`config.mk`:
```
export PLATFORM = ihp-sg13g2
export DESIGN_NAME = alu_result_stage
export DESIGN_NICKNAME = d
export VERILOG_FILES = /design/src/rtl/alu_pkg.sv /design/src/rtl/alu_res_fifo2.sv /design/src/rtl/alu_result_stage.sv
export SDC_FILE = /design/constraint.sdc
export NUM_CORES = 1
export LEC_CHECK = 0
export BUFFER_PORTS_ARGS = -buffer_cell sg13g2_buf_4
export CAP_MARGIN = 20
export CORE_MARGIN = 20
export CORE_UTILIZATION = 40
export DETAILED_ROUTE_END_ITERATION = 10
export PLACE_DENSITY = 0.66
export SLEW_MARGIN = 0
export SYNTH_ARGS = -nofsm -noshare
export SYNTH_HDL_FRONTEND = slang
export SYNTH_HIERARCHICAL = 1
export SYNTH_SLANG_ARGS = --single-unit
```
`constraint.sdc`:
```
create_clock -name clk -period 1.7 [get_ports clk]
set_input_delay 0.255 -clock clk [delete_from_list [all_inputs] [get_ports clk]]
set_output_delay 0.255 -clock clk [all_outputs]
set_load 0.005 [all_outputs]
```
`src/rtl/alu_pkg.sv`:
```
// Shared opcode encodings, widths and flag layout for the ALU result stage.
package alu_pkg;

    localparam int unsigned ALU_W  = 4;
    localparam int unsigned OP_W   = 2;
    localparam int unsigned FLAG_W = 4;

    localparam logic [OP_W-1:0] OP_AND = 2'b00;
    localparam logic [OP_W-1:0] OP_OR  = 2'b01;
    localparam logic [OP_W-1:0] OP_ADD = 2'b10;
    localparam logic [OP_W-1:0] OP_SUB = 2'b11;

    // Flag bit order {par, carry, neg, zero}; zero is bit 0.
    typedef struct packed {
        logic par;
        logic carry;
        logic neg;
        logic zero;
    } alu_flags_t;

endpackage

```
`src/rtl/alu_res_fifo2.sv`:
```
// Two-entry FIFO with the head held in a dedicated register so the head bus is a flop output.
module alu_res_fifo2 #(
    parameter int unsigned DW = 8
) (
    input  logic          clk,
    input  logic          rst_n,
    input  logic          push,
    input  logic          pop,
    input  logic [DW-1:0] din,
    output logic          full,
    output logic          empty,
    output logic [DW-1:0] head
);

    localparam int unsigned OCC_W = 2;

    logic [OCC_W-1:0] occ_q, occ_d;
    logic [DW-1:0]    slot0_q, slot0_d;
    logic [DW-1:0]    slot1_q, slot1_d;
    logic             do_push;
    logic             do_pop;

    assign full    = (occ_q == OCC_W'(2));
    assign empty   = (occ_q == OCC_W'(0));
    assign head    = slot0_q;
    assign do_push = push & ~full;
    assign do_pop  = pop & ~empty;

    // slot0 is only rewritten on real data movement, so an emptied FIFO keeps its last head.
    always_comb begin
        occ_d   = occ_q;
        slot0_d = slot0_q;
        slot1_d = slot1_q;
        case (occ_q)
            OCC_W'(0): begin
                if (do_push) begin
                    slot0_d = din;
                    occ_d   = OCC_W'(1);
                end
            end
            OCC_W'(1): begin
                case ({do_push, do_pop})
                    2'b11: slot0_d = din;
                    2'b10: begin
                        slot1_d = din;
                        occ_d   = OCC_W'(2);
                    end
                    2'b01: occ_d = OCC_W'(0);
                    default: ;
                endcase
            end
            OCC_W'(2): begin
                if (do_pop) begin
                    slot0_d = slot1_q;
                    occ_d   = OCC_W'(1);
                end
            end
            default: occ_d = OCC_W'(0);
        endcase
    end

    always_ff @(posedge clk) begin
        if (!rst_n) begin
            occ_q   <= '0;
            slot0_q <= '0;
            slot1_q <= '0;
        end else begin
            occ_q   <= occ_d;
            slot0_q <= slot0_d;
            slot1_q <= slot1_d;
        end
    end

endmodule

```
`src/rtl/alu_result_stage.sv`:
```
// Registered ALU result stage: computes status flags on capture and buffers two results
// behind a valid/ready interface.
module alu_result_stage
    import alu_pkg::*;
#(
    parameter int unsigned WIDTH = ALU_W,
    parameter int unsigned OPW   = OP_W,
    parameter int unsigned CNTW  = 8
) (
    input  logic             clk,
    input  logic             rst_n,
    input  logic             in_valid,
    output logic             in_ready,
    input  logic [WIDTH-1:0] in_y,
    input  logic             in_cout,
    input  logic [OPW-1:0]   in_op,
    output logic             out_valid,
    input  logic             out_ready,
    output logic [WIDTH-1:0] out_y,
    output logic [OPW-1:0]   out_op,
    output logic             out_zero,
    output logic             out_neg,
    output logic             out_carry,
    output logic             out_par,
    output logic [CNTW-1:0]  res_cnt
);

    localparam int unsigned ENTRY_W = WIDTH + OPW + FLAG_W;

    logic               push;
    logic               pop;
    logic               full;
    logic               empty;
    logic               is_arith;
    alu_flags_t         in_flags;
    alu_flags_t         head_flags;
    logic [ENTRY_W-1:0] entry_in;
    logic [ENTRY_W-1:0] entry_head;

    // Carry is only meaningful for the adder path; logic ops report 0.
    assign is_arith = (in_op == OPW'(OP_ADD)) || (in_op == OPW'(OP_SUB));

    always_comb begin
        in_flags       = '0;
        in_flags.zero  = ~|in_y;
        in_flags.neg   = in_y[WIDTH-1];
        in_flags.par   = ^in_y;
        in_flags.carry = in_cout & is_arith;
    end

    assign entry_in  = {in_y, in_op, in_flags};
    assign in_ready  = ~full & rst_n;
    assign push      = in_valid & in_ready;
    assign out_valid = ~empty;
    assign pop       = out_valid & out_ready;

    alu_res_fifo2 #(
        .DW (ENTRY_W)
    ) u_fifo (
        .clk   (clk),
        .rst_n (rst_n),
        .push  (push),
        .pop   (pop),
        .din   (entry_in),
        .full  (full),
        .empty (empty),
        .head  (entry_head)
    );

    assign {out_y, out_op, head_flags} = entry_head;
    assign out_zero  = head_flags.zero;
    assign out_neg   = head_flags.neg;
    assign out_carry = head_flags.carry;
    assign out_par   = head_flags.par;

    always_ff @(posedge clk) begin
        if (!rst_n) begin
            res_cnt <= '0;
        end else if (push) begin
            res_cnt <= res_cnt + CNTW'(1);
        end
    end

endmodule

```
==> Yosys cells after proc, flatten, opt, wreduce, memory -nomap -nowiden <==
Index checks and enable logic that the tools add are counted.
{ "totals": {"ff_bits": 30, "elab_cells": 41} }
{ "classes": {"n_addsub": 1, "eq_ne": 11, "n_mux": 8, "bitwise": 8, "reduce_logical": 9} }
{ "op_table": {"columns": ["op", "n"], "rows": [
  ["two-way mux 10 bit", 3],
  ["one-hot mux 10 bit (3 select lines)", 1],
  ["== test 2 bit (second input constant)", 5],
  ["adder 8 x 1 -> 8 bit (second input constant)", 1],
  ["AND 1 bit", 6],
  ["!= test 2 bit (second input constant)", 3],
  ["one-hot mux 2 bit (3 select lines)", 1],
  ["== test 2 x 1 -> 1 bit (second input constant)", 2],
  ["two-way mux 2 bit", 2],
  ["one-hot mux 2 bit (2 select lines)", 1],
  ["AND reduction 4 bit", 1],
  ["OR reduction 4 bit", 1],
  ["parity 4 bit", 1],
  ["!= test 3 x 2 -> 1 bit (second input constant)", 1],
  ["AND reduction 3 bit", 1],
  ["nonzero test 3 bit", 1],
  ["zero test 2 bit", 1],
  ["inverter 1 bit", 2],
  ["AND reduction 2 bit", 1],
  ["zero test 1 bit", 1],
  ["logical OR 1 bit", 1]
]} }

==> Longest topological paths before layout <==
Gate-level depths: netlist of the first run.
{ "depth": {"word_depth": 8, "mapped_depth": 12, "depth_no_buf": 8} }

==> Hierarchy <==
The synthesis of the first run kept the hierarchy.
{ "modules_own_cells": {"columns": ["module", "n_inst", "cells_per_inst", "area_each_um2", "seq_area_each_um2"], "rows": [
  ["alu_res_fifo2", 1, 117, 2093.8, 1077.8],
  ["alu_result_stage", 1, 50, 832.8, 391.9]
]} }

==> Worst setup path after synthesis of the first run <==
Ideal clock, no wire load.
{ "synth_path": {"kind": "reg-to-reg", "start": "reg u_fifo.occ_q[0]", "end": "reg u_fifo.slot0_q[3] (netlist: u_fifo/head[3])", "setup_ps": 128, "t_arrival_ps": 1283, "required_time_ps": 1572, "slack_ps": 289, "stages_incl_launch_ff": 13, "path_buffers": 4, "synth_period_minus_slack_ps": 1411, "path_cell_list": "dfrbpq_1 nand2b_1 buf_4 inv_1 nand3b_1 buf_4 inv_1 nor2b_1 a22oi_1 buf_4 buf_8 nor2b_2 nor3_2"} }
{ "synth_between": {"elab_chain_len": 8} }
{ "synth_lines": {"columns": ["item", "line", "rtl"], "rows": [
  ["start, declared", "alu_res_fifo2.sv:17", "logic [OCC_W-1:0] occ_q, occ_d;"],
  ["start signal, assigned", "alu_res_fifo2.sv:64", "occ_q <= '0;"],
  ["start signal, assigned", "alu_res_fifo2.sv:68", "occ_q <= occ_d;"],
  ["== test 2 bit (*)", "alu_res_fifo2.sv:23", "assign full = (occ_q == OCC_W'(2));"],
  ["net full", "alu_result_stage.sv:32", "logic full;"],
  ["inverter 1 bit (*)", "alu_result_stage.sv:52", "assign in_ready = ~full & rst_n;"],
  ["AND 1 bit (*)", "alu_result_stage.sv:52", null],
  ["AND 1 bit (*)", "alu_result_stage.sv:53", "assign push = in_valid & in_ready;"],
  ["net push", "alu_result_stage.sv:30", "logic push;"],
  ["AND 1 bit (*)", "alu_res_fifo2.sv:26", "assign do_push = push & ~full;"],
  ["== test 2 bit", "alu_res_fifo2.sv:42", "case ({do_push, do_pop})"],
  ["!= test 2 bit (no source line)", null, null],
  ["AND reduction 4 bit (no source line) (*)", null, null],
  ["end signal, assigned", "alu_res_fifo2.sv:69", "slot0_q <= slot0_d;"],
  ["end, declared", "alu_res_fifo2.sv:18", "logic [DW-1:0] slot0_q, slot0_d;"]
]} }
Mark *: on every way through the listed nets, which the timed path passes. The rest lies on a longest branch.
A chain may end at the register's enable or synchronous reset.

==> Final worst setup path of the first run <==
{ "layout_path": {"start": "reg u_fifo.occ_q[0]", "end": "reg u_fifo.slot0_q[2] (netlist: u_fifo/head[2])"} }
The elaborated chain is that of the path after synthesis.

==> impl.org, run 1 <==
** Run status
- Outcome :: finished clean

** Worst setup path
- For the worst setup path, the data required time is 1790 ps.
- CP Capture Type :: flop
- R2R Path Start :: u_fifo/occ_q[0]
- Chain of cells forming the critical path :: nand2b_1 -> inv_1 -> nand3b_1 -> inv_1 -> nor2b_1 -> a22oi_1 -> buf_2 -> buf_1 -> nor2b_1 -> nor3_2
- Depth of the worst register-to-register path :: 10
- For this design, the slowest cell found on the critical path is sg13g2_dfrbpq_1.
- The worst setup path is launched from a flop.
- Largest delay contributor family on the critical path :: simple AND/OR/NAND/NOR gates
- Of all nets on the critical path, the largest fanout is 8.
- Together, buffers and inverters on the worst path number 4.
- Worst flop-to-flop path endpoint :: u_fifo/head[2]
- The critical path in this run is classified as reg2reg.
- For flop-to-flop paths, the worst setup slack is 160 ps.
- Data on the critical path arrives at its endpoint at 1630 ps.
- Delay of the slowest cell on the worst path :: 240 ps

** GRT
- In the global route stage, overall resource usage came out at 4.89%.
- Global routing's busiest layer :: Metal2
- The initial antenna violation count came to 0.
- Global routing consumed, on the Metal4 layer, 0% of the routing resources.
- Metal2 global-route usage :: 12.3%
- Global-route wire length before repair :: 8330 um
- Vias in the first global route :: 1354
- After global routing the overflow that remains totals 0.
- GRT Metal3 Usage :: 7.82%
- Entering global routing, the biggest net connects 9 pins.

** STA
- The max-slew violation total from the final report is 0.
- The smallest clock period supported by the final layout is computed as 1540 ps.
- Based on the critical path, the design can be clocked at up to 0.651 GHz.
- Once routing completed, OpenROAD measured the worst setup slack at 163 ps.
- Rel. slew slack :: 90.1%
- After routing, the total negative slack on setup checks comes to 0 ps.
- At the pin with the least slew margin, the transition time is 248 ps.
- Final clock skew :: 4.12 ps
- The final critical path takes up 90.4% of the cycle.
- The number of max-fanout violations in the final report came to 0.
- Setup violations remaining at the end of the flow were counted as 0.
- Setup repair after global routing left no endpoint under its margin.
- Number of failing hold endpoints at the final stage :: 0

** Placement
- Port buffering added 30 buffers.
- Before CTS, the worst setup slack after placement is 190 ps.
- Global placer's final weighted congestion :: 0.492
- HPWL after DPL :: 4030 um
- Placed Area :: 0.00355 mm^2

** Clock network
- In this run, post-CTS hold repair placed 0 buffers.
- Number of gates resized after cts :: 0
- Clock buffers created by TritonCTS :: 9
- The clock passes through at most 2 buffers.
- Post-CTS setup buffer count :: 0
- CTS root buf :: sg13g2_buf_4
- Reg clk slew, reported paths :: 40 ps
- TritonCTS Sinks :: 30
- Skew-Pair Late Insertion Delay :: 220 ps
- CTS tree :: built
- The H-tree generated during clock tree synthesis spans 3 levels.

** Floorplan
- Total Die Area :: 0.0158 mm^2
- The total area inside the core boundary comes to 0.00674 mm^2.
- Starting density of the core :: 43.4%
- Row generation in the floorplan step produced 21 rows.
- Die height :: 126 um
- During I/O placement, the number of pins put on the boundary was 31.
- Die X :: 126 um
- Tapcell Cnt :: 0

** Route
- Count of nets left with antenna violations after detail routing :: 0
- For this block, the initial DRC count from the detailed router was 67.
- Dividing the detail-routed wire length by the instance count gives 21.4 um.
- The first TritonRoute pass finished after 4 iterations.
- Vias per Instance :: 5.28
- In the routed design, unresolved DRC markers number 0.
- The detailed router placed 1263 vias in this run.
- Wirelength, routed :: 5100 um

** Power and ir drop
- For this design the ratio of total power to cell area is 413 mW/mm^2.
- Peak supply drop :: 5230 uV
- The design draws 1.52 mW.
- Reported leakage power :: 209 nW

** Worst hold path
- For hold timing, the worst endpoint is u_fifo/slot1_q[9].
- The min-delay analysis places its worst path in the category in2reg.
- Min-Delay Startpoint :: rst_n
- Worst Hold Depth :: 2

** Yosys
- Number of synthesized register bits :: 30
- Primary flip-flop cell chosen by synthesis mapping :: sg13g2_dfrbpq_1
- The average instance in the mapped netlist occupies 17.5 um^2.
- Post-Synthesis Cells :: 167
- After synthesis, the netlist uses 28 different library cells.
- Cells taking the most area after synthesis :: sg13g2_dfrbpq_1 50%, sg13g2_mux2_1 7.4%, sg13g2_nor3_2 5.0%, sg13g2_nor2b_1 4.0%, sg13g2_a21oi_1 3.7%
- Synth area leader :: sg13g2_dfrbpq_1
- Sequential cells were found to cover 50.2% of the synthesized design area.
- Post-synthesis instance area :: 0.00293 mm^2
- The share of synthesized area in the top cell type comes to 50.2%.
- During synthesis, Yosys emitted a total of 4 warnings.
- By count the netlist is led by 30 x sg13g2_dfrbpq_1, 13 x sg13g2_nand2_1, 13 x sg13g2_nor2b_1.
- Most common cell in the synthesized netlist :: sg13g2_dfrbpq_1

** Finish
- The final layout contains 250 nets.
- The repair_antennas step left the layout with diodes totalling 0.
- Core utilization of the finished layout :: 54.7%
- Post-synthesis to final-layout area growth :: 26.1%
- With fillers left out, the area of the finished cells amounts to 0.00369 mm^2.
- Fraction of layout cells with a size suffix above 1 :: 22.2%

** Job
- Max-cap violations in this run came to 0.
worst max path at each step:
stage	depth (start not counted)	to	slack, ps	from
2_1_floorplan	12	u_fifo/head[3]	290	u_fifo/occ_q[0]
3_3_place_gp	10	u_fifo/head[2]	310	u_fifo/occ_q[0]
4_1_cts	10	u_fifo/head[2]	180	u_fifo/occ_q[0]
5_1_grt	10	u_fifo/head[2]	10	u_fifo/occ_q[0]
3_5_place_dp	10	u_fifo/head[2]	190	u_fifo/occ_q[0]
6_report	10	u_fifo/head[2]	160	u_fifo/occ_q[0]
final cells by class:
class | count | area, um^2
clock inverters | 2 | 10.9
fillers | 388 | 3050
repair buffers | 42 | 524
tie cells | 30 | 218
multi-input cells | 119 | 1300
clock buffers | 9 | 131
flip-flops and latches | 30 | 1470
inverters | 7 | 38.1
state kept, by name, indices dropped and copies added (netlist names):
signal / cells
u_fifo/slot1_q: 10
res_cnt: 8
u_fifo/occ_q: 2
u_fifo/head: 10
stage by stage:
step	hold slack (ps)	instances
global route	179	239
global placement	296	228
detailed placement	298	228
floorplan	279	195
CTS	188	239
finish	197	239
power by group:
part | internal (mW) | total (mW) | switching (mW)
Combinational | 0.0804 | 0.155 | 0.0746
Sequential | 0.989 | 1.00 | 0.0127
Clock | 0.197 | 0.367 | 0.171
kinds of logic after synthesis:
family / after synthesis / share of synthesized area (%)
compound gates: 24 / 7.50
xor+xnor: 10 / 4.96
buf+inv: 16 / 4.90
flops: 30 / 50.2
mux: 12 / 7.44
other cells: 2 / 0.496
simple gates: 73 / 24.5
worst reg2reg max path, stage by stage, from the launching register on:
cell             delay [ps]
sg13g2_dfrbpq_1         240
sg13g2_nand2b_1         150
sg13g2_inv_1            100
sg13g2_nand3b_1         140
sg13g2_inv_1             90
sg13g2_nor2b_1          140
sg13g2_a22oi_1          150
sg13g2_buf_2            150
sg13g2_buf_1             90
sg13g2_nor2b_1           90
sg13g2_nor3_2            80
layout by cell type, fill, tap and decap left out:
cell             instances
sg13g2_buf_1            11
sg13g2_or4_1             1
sg13g2_nor4_2            1
sg13g2_nor2b_2           1
sg13g2_nor2_1           12
sg13g2_xor2_1            3
sg13g2_buf_2             1
sg13g2_nand3b_1          1
sg13g2_nor3_2            9
sg13g2_nand2b_2          1
sg13g2_mux2_1           12
sg13g2_inv_1             9
sg13g2_tiehi            30
sg13g2_nor4_1            1
sg13g2_nor3_1            3
sg13g2_o21ai_1          11
sg13g2_nor2b_1          13
sg13g2_nand3_1           4
sg13g2_nor2_2            1
sg13g2_nand2b_1          2
sg13g2_buf_4            39
sg13g2_dfrbpq_1         30
sg13g2_nand2_1          13
sg13g2_a22oi_1           1
sg13g2_xnor2_1           7
sg13g2_and2_1           10
sg13g2_a21oi_1          12
routing by layer:
| metal | routed length (um) | up-vias |
|---|---|---|
| Metal5 | 0 | - |
| Metal2 | 2660 | 554 |
| Metal3 | 2360 | 21 |
| Metal1 | - | 688 |
| Metal4 | 89 | 0 |
Power figures use the tool's default switching activity.
==> inputs of run 2 (changes only) <==
ABC_AREA = 1   (was default)
SKIP_LAST_GASP = 1   (was default)
==> impl.org, run 2 <==
** Finish
- The filler cell count in the final layout is 431 (+11%).
- The non-filler instance count after layout is 289 (+21%).
- From synthesis to final layout, the design area changed by 26.8%.
- Area of the multi-input gates :: 0.00123 mm^2 (-5.6%)
- Final #Nets :: 300 (+20%)
- The top cell types in the final layout, fill and taps aside, are 39 x sg13g2_nand2_1, 39 x sg13g2_buf_4, 34 x sg13g2_nor2_1.
- The total inserted antenna cells came to 0 (unchanged).
- Sequential standard cell area :: 0.00147 mm^2 (unchanged)
- The share of post-route cells with drive strength above 1 came to 16.6% (-5.6 points).

** Run status
- Outcome :: finished clean

** Floorplan
- The initial cell density of the core was 41.6% (-1.8 points).
- Die height :: 126 um (+0.34%)
- Ports :: 31 (unchanged)
- Die X :: 126 um (+0.34%)
- The core box area is 0.00711 mm^2 (+5.4%).
- Site Rows :: 22 (+4.8%)
- The area enclosed by the die boundary came to 0.0159 mm^2 (+0.68%).
- Tapcell Cnt :: 0 (unchanged)

** GRT
- The largest net degree at the start of global routing is 9 (unchanged).
- The total routing usage reported by global routing came to 4.73% (-0.16 points).
- Total congestion overflow :: 0 (unchanged)
- Global-route wire length before repair :: 8160 um (-2.1%)
- Vias in the first global route :: 1464 (+8.1%)
- Number of antenna violations at the first check in global routing :: 0 (unchanged)

** Worst setup path
- The worst-case reg-to-reg path depth is 11 (+1).
- Largest fanout on the critical path :: 7 (-1)
- The critical path arrival is 1510 ps (-120 ps).
- The longest individual stage delay on the worst path was 240 ps (about the same).
- Kind of launch point of the worst setup path :: flop
- Slowest cell on crit path :: sg13g2_dfrbpq_1
- Chain of cells forming the critical path :: inv_2 -> nor2_2 -> inv_2 -> nand3_1 -> inv_1 -> inv_1 -> nor2_1 -> nand2_1 -> buf_1 -> o21ai_1 -> a21oi_1
- R2R Path Start :: u_fifo/occ_q[1]
- STA classifies the critical path endpoint as a flop.
- The endpoint identified for the worst register-to-register timing path is u_fifo/slot1_q[9].
- The worst setup slack for register-to-register paths is 280 ps (+120 ps).
- Class of the most critical setup path :: reg2reg
- The data required time of the worst path is 1800 ps (about the same).

** Yosys
- Most common cell in the synthesized netlist :: sg13g2_nand2_1
- Synth cell types :: 24 (-14%)
- Cells taking the most area after synthesis :: sg13g2_dfrbpq_1 50%, sg13g2_nand2_1 9.6%, sg13g2_nor2_1 8.3%, sg13g2_nor2b_1 7.4%, sg13g2_inv_1 5.7%
- The number of synthesis warnings was 4 (unchanged).
- Top cells by instance count after synthesis :: 39 x sg13g2_nand2_1, 34 x sg13g2_nor2_1, 31 x sg13g2_inv_1, 30 x sg13g2_dfrbpq_1, 24 x sg13g2_nor2b_1
- The portion of synthesized cell area occupied by the leading cell type came to 49.7% (-0.49 points).
- Synth area leader :: sg13g2_dfrbpq_1
- Sequential-to-total area share from yosys stat :: 49.7% (-0.49 points)
- Post-synthesis instance area :: 0.00296 mm^2 (+0.99%)
- Number of synthesized register bits :: 30 (unchanged)
- Primary flip-flop cell chosen by synthesis mapping :: sg13g2_dfrbpq_1
- The post-synthesis area per instance is 13.7 um^2 (-22%).
- The synthesized instance count is 216 (+29%).

** Worst hold path
- Worst Hold Depth :: 3 (+1)
- Min-Delay Startpoint :: rst_n
- Hold path endpoint :: u_fifo/slot1_q[4]
- Class of the tightest hold or removal check :: in2reg

** Power and ir drop
- The highest ir drop seen on vdd came to 5270 uV (+0.88%).
- The power density over the cells was 409 mW/mm^2 (-0.84%).
- The leakage power was 225 nW (+7.4%).
- Final Power :: 1.53 mW (+0.67%)

** Clock network
- Number of gates resized after cts :: 0 (unchanged)
- Clock buffers created by TritonCTS :: 9 (unchanged)
- Reg clk slew, reported paths :: 40 ps (about the same)
- Skew-Pair Late Insertion Delay :: 220 ps (about the same)
- The worst-case clock buffer depth came to 2 (unchanged).
- CTS tree :: built
- The number of sinks on the clock net was 30 (unchanged).
- The total of hold buffers inserted after clock tree synthesis was 0 (unchanged).
- CTS root buf :: sg13g2_buf_4
- Post-CTS setup buffer count :: 0 (unchanged)
- H-Tree Depth :: 3 (unchanged)

** Route
- The total via count after detailed routing was 1351 (+7.0%).
- The residual antenna-violating net count after detailed routing is 0 (unchanged).
- Vias per Instance :: 4.67 (-12%)
- The wire length reported by the detailed router was 4780 um (-6.3%).
- The initial DRC count was 48 (-28%).
- Wire per inst :: 16.5 um (-23%)
- The detailed-routing iteration count for the pre-antenna-repair pass was 4 (unchanged).
- The number of DRC violations after detailed routing came to 0 (unchanged).

** Placement
- Inst Count DP :: 278 (+22%)
- HPWL after DPL :: 3800 um (-5.6%)
- The pre-CTS setup slack came to 302 ps (+112 ps).
- Global placer's final weighted congestion :: 0.472 (-4.2%)
- IO Port Bufs :: 30 (unchanged)

** STA
- The clock skew was 2.00 ps (-2.12 ps).
- The final worst-path cycle share was 83.4% (-7.0 points).
- The relative max-transition margin is 91.7% (+1.6 points).
- The slew of the pin with the lowest slew margin is 208 ps (-40.0 ps).
- Setup repair after global routing left no endpoint under its margin.
- The hold violation count in the final report was 0 (unchanged).
- The final critical path time including I/O delays and setup is 1420 ps (-119 ps).
- The top achievable clock speed is 0.705 GHz (+8.4%).
- The total negative slack for setup checks came to 0 ps (unchanged).
- Number of max-slew violations in the final report :: 0 (unchanged)
- Slack of the critical path :: 282 ps (+119 ps)
- Pins over their fanout limit :: 0 (unchanged)
- The final setup violation count came to 0 (unchanged).

** Job
- The count of max-cap constraint violations came to 0 (unchanged).
[run 2: cell types whose count changed after synthesis, moves of 3 or more]
cell            before  now
sg13g2_and2_1       10    1
sg13g2_inv_1         7   31
sg13g2_nand2_1      13   39
sg13g2_mux2_1       12    0
sg13g2_nor2_1       12   34
sg13g2_o21ai_1      11   14
sg13g2_xnor2_1       7    2
sg13g2_nor2b_1      13   24
sg13g2_nor3_2        9    1
[run 2: worst max-delay path: cells and delay by family, from the launching register on]
kind | cells | cell delay [ps]
AOI/OAI and AO/OA | 2 | 160
buffers and inverters | 5 | 420
and+or+nand+nor | 4 | 470
DFF | 1 | 240
[run 2: layout make-up]
class	instances	area share, %
clock buffers	9	3.49
inverters	33	4.89
clock inverters	2	0.291
multi-input cells	145	32.7
repair buffers	40	13.6
tie cells	30	5.81
flip-flops and latches	30	39.2
[run 2: metrics by stage]
stage                     hold slack (ps)  area [um^2]  util, %
after floorplan                       269         3160        -
after global placement                283         3610     50.7
after detailed placement              286         3610     50.7
after CTS                             212         3750     52.7
after global routing                  205         3750     52.7
final                                 218         3750     52.7
[run 2: how the worst max path moves through the flow]
stage | to | depth (start not counted) | slack, ps | from
CTS | u_fifo/slot1_q[1] | 11 | 280 | u_fifo/occ_q[1]
detailed placement | u_fifo/slot1_q[9] | 11 | 300 | u_fifo/occ_q[1]
global route | u_fifo/slot1_q[4] | 11 | 90 | u_fifo/occ_q[1]
floorplan | u_fifo/slot1_q[0] | 12 | 510 | u_fifo/occ_q[1]
global placement | u_fifo/slot1_q[5] | 11 | 360 | u_fifo/occ_q[1]
finish | u_fifo/slot1_q[9] | 11 | 280 | u_fifo/occ_q[1]
[run 2: per-layer routing]
metal	global-route usage, %	wire (um)	up-vias
Metal1	-	-	796
Metal3	7.08	2020	10
Metal5	0	0	-
Metal4	0	32	0
Metal2	12.5	2730	545
[run 2: cells by family after synthesis]
logic type / synth area share, %
AOI/OAI and AO/OA: 8.29
xor gates and xnor gates: 1.47
buffers and inverters: 8.29
DFF: 49.7
other: 0.491
and+or+nand+nor: 31.7
[run 2: report_power, final]
| group | total, mW | internal [mW] | switching [mW] |
|---|---|---|---|
| Clock | 0.359 | 0.196 | 0.163 |
| Combinational | 0.162 | 0.0804 | 0.0814 |
| Sequential | 1.01 | 1.00 | 0.0122 |
| Total | 1.53 | 1.28 | 0.256 |
==> inputs of run 3 (changes only) <==
clock period = 1.4 ns   (was 1.7 ns; I/O delays follow)
==> impl.org, run 3 (synthesized netlist as in run 2, its figures left out) <==
** Route
- Vias per Instance :: 4.77 (+2.1%)
- Count of nets left with antenna violations after detail routing :: 0 (unchanged)
- Metal3 routed WL :: 2110 um (+4.3%)
- Via total after detailed routing :: 1389 (+2.8%)
- The number of DRC violations after detailed routing came to 0 (unchanged).
- The Metal2 routed wirelength after detailed routing came to 2790 um (+2.1%).
- The wire length reported by the detailed router was 5000 um (+4.6%).
- The average detailed-routed wire length per instance was 17.2 um (+3.9%).
- Iteration-0 DRC count of the detailed router :: 68 (+42%)
- The detailed-routing iteration count for the pre-antenna-repair pass came to 4 (unchanged).
- The Metal4 wire length was 110 um (+240%).

** Clock network
- Reg clk slew, reported paths :: 40 ps (about the same)
- The TritonCTS buffer count came to 9 (unchanged).
- The worst-case clock buffer depth was 2 (unchanged).
- The worst-skew pair later-pin latency is 220 ps (about the same).
- TritonCTS Sinks :: 30 (unchanged)
- The root buffer cell chosen for the clock tree is sg13g2_buf_4.
- TritonCTS built the clock tree.
- Post-CTS setup buffer count :: 0 (unchanged)
- H-Tree Depth :: 3 (unchanged)

** STA
- Time the worst path needs with I/O delays and setup :: 1230 ps (-193 ps)
- The final setup violation count came to 0 (unchanged).
- The top achievable clock speed came to 0.816 GHz (+16%).
- Number of failing hold endpoints at the final stage :: 0 (unchanged)
- The total negative slack for setup checks came to 0 ps (unchanged).
- The final worst-path cycle share is 87.5% (+4.1 points).
- The max-slew violation total from the final report was 0 (unchanged).
- The number of max-fanout violations in the final report came to 0 (unchanged).
- Setup repair after global routing left no endpoint under its margin.
- Slew of the pin with the lowest slew margin :: 192 ps (-15.7 ps)
- The clock skew is 3.76 ps (+1.76 ps).
- Rel. slew slack :: 92.3% (+0.63 points)

** Worst hold path
- The worst hold path belongs to the class in2reg.
- For hold timing, the worst endpoint is res_cnt[1].
- Worst Hold Depth :: 3 (unchanged)
- The startpoint identified for the worst hold timing path is rst_n.

** Power and ir drop
- The leakage power came to 217 nW (-3.3%).
- The power density over the cells came to 496 mW/mm^2 (+21%).
- Peak supply drop :: 4360 uV (-17%)

** Finish
- The share of post-route cells with drive strength above 1 was 17.5% (+0.92 points).
- The number of nets in the layout is 302 (+0.67%).
- The final core area utilization was 53.1% (+0.38 points).
- Post-synthesis to final-layout area growth :: 27.7%
- The library cells used most frequently in the layout, excluding fill and tap cells, are 40 x sg13g2_buf_4, 38 x sg13g2_nand2_1, 34 x sg13g2_nor2_1.
- The filler cell count in the final layout came to 459 (+6.5%).
- The total inserted antenna cells is 0 (unchanged).
- Leaving out fill and tap cells, the most frequent cell in the layout is sg13g2_buf_4.

** GRT
- The global routing usage on Metal3 was 6.83% (-0.25 points).
- Total routing usage reported by global routing :: 4.86% (+0.13 points)
- Metal4 GRT Util :: 0% (unchanged)
- After global routing, the most crowded layer is Metal2.
- The Metal2 demand-to-capacity share in global routing came to 13.5% (+0.93 points).
- Vias in the first global route :: 1481 (+1.2%)
- Number of antenna violations at the first check in global routing :: 0 (unchanged)
- Total congestion overflow :: 0 (unchanged)
- The largest net degree at the start of global routing is 9 (unchanged).
- The global-route wire length before repair is 8420 um (+3.3%).

** Run status
- The flow ran to the end, and the final reports show no timing, DRC or antenna violations.

** Placement
- IO Port Bufs :: 30 (unchanged)
- The half-perimeter wire length of the detailed placement result was 3990 um (+4.9%).
- The routability-driven placement congestion ratio was 0.470 (-0.30%).

** Floorplan
- Tapcell Cnt :: 0 (unchanged)
- Starting density of the core :: 41.6% (unchanged)
- Total Die Area :: 0.0159 mm^2 (unchanged)
- Die X :: 126 um (unchanged)
- The die height came to 126 um (unchanged).
- The number of standard-cell rows in the floorplan is 22 (unchanged).
- Area inside the core boundary :: 0.00711 mm^2 (unchanged)
- Ports :: 31 (unchanged)

** Worst setup path
- Required time of the critical path :: 1500 ps (-300 ps)
- The worst-case reg-to-reg path depth was 12 (+1).
- In this run the critical register-to-register path is captured at u_fifo/head[1].
- The critical path arrival is 1330 ps (-180 ps).
- R2R Path Start :: u_fifo/occ_q[1]
- Class of the most critical setup path :: reg2reg
- The maximum fanout encountered on the critical timing path is 8 (+1).
- STA classifies the critical path endpoint as a flop.
- The worst setup slack for register-to-register paths is 170 ps (-110 ps).
- Kind of launch point of the worst setup path :: flop

** Job
- The count of max-cap constraint violations came to 0 (unchanged).
## run 3: cell types whose count changed in the layout (fill, tap and decap cells not counted), sizes merged
| cell | previous run | this run |
|---|---|---|
| buf | 49 | 51 |
## run 3: timing repair
item / CTS / global route
setup endpoints to repair: 0 / 9
resized for setup: 0 / 1
hold buffers: 0 / 0
## run 3: cell type report
type                    instances  area (um^2)  area share [%]
flip-flops and latches         30         1470            38.9
multi-input cells             145         1230            32.6
repair buffers                 42          532            14.1
tie cells                      30          218            5.77
inverters                      33          183            4.86
clock buffers                   9          131            3.46
clock inverters                 2         10.9           0.288
## run 3: power breakdown
group	switching, mW	internal (mW)
registers	0.0152	1.21
clock network	0.202	0.239
logic	0.103	0.0993
## run 3: how the worst max path moves through the flow
stage / from / endpoint / slack (ps) / cells past startpoint
floorplan: u_fifo/occ_q[1] / u_fifo/slot1_q[0] / 210 / 12
detailed placement: u_fifo/occ_q[1] / u_fifo/slot1_q[9] / 160 / 11
finish: u_fifo/occ_q[1] / u_fifo/head[1] / 170 / 12
CTS: u_fifo/occ_q[1] / u_fifo/slot1_q[0] / 140 / 11
global placement: u_fifo/occ_q[1] / u_fifo/head[3] / 250 / 12
global route: u_fifo/occ_q[1] / u_fifo/head[1] / 20 / 12
## run 3: metal layers
| layer | vias up | part of all wire (%) |
|---|---|---|
| Metal1 | 801 | - |
| Metal4 | 0 | 2.2 |
| Metal2 | 571 | 56 |
| Metal5 | - | 0 |
| Metal3 | 17 | 42 |
## run 3: stage by stage
step           hold WS [ps]  cells  area [um^2]  power [mW]  worst slack (ps)
2_1_floorplan           269    244         3160        1.35               208
3_3_place_gp            282    280         3630        1.44               247
3_5_place_dp            287    280         3630        1.45               159
4_1_cts                 157    291         3770        1.89               143
5_1_grt                 153    291         3770        1.95              22.4
6_report                164    291         3770        1.87               175
## run 3: critical path: stages, from the launching register on
cell             delay, ps
sg13g2_dfrbpq_1        230
sg13g2_inv_2            50
sg13g2_nor2_2           40
sg13g2_inv_2            30
sg13g2_nand3_1          80
sg13g2_inv_1            90
sg13g2_inv_1            40
sg13g2_nor2_1          100
sg13g2_nor2_1           70
sg13g2_nor2_2           70
sg13g2_buf_1           160
sg13g2_nand2_1          80
sg13g2_nor2b_1          80
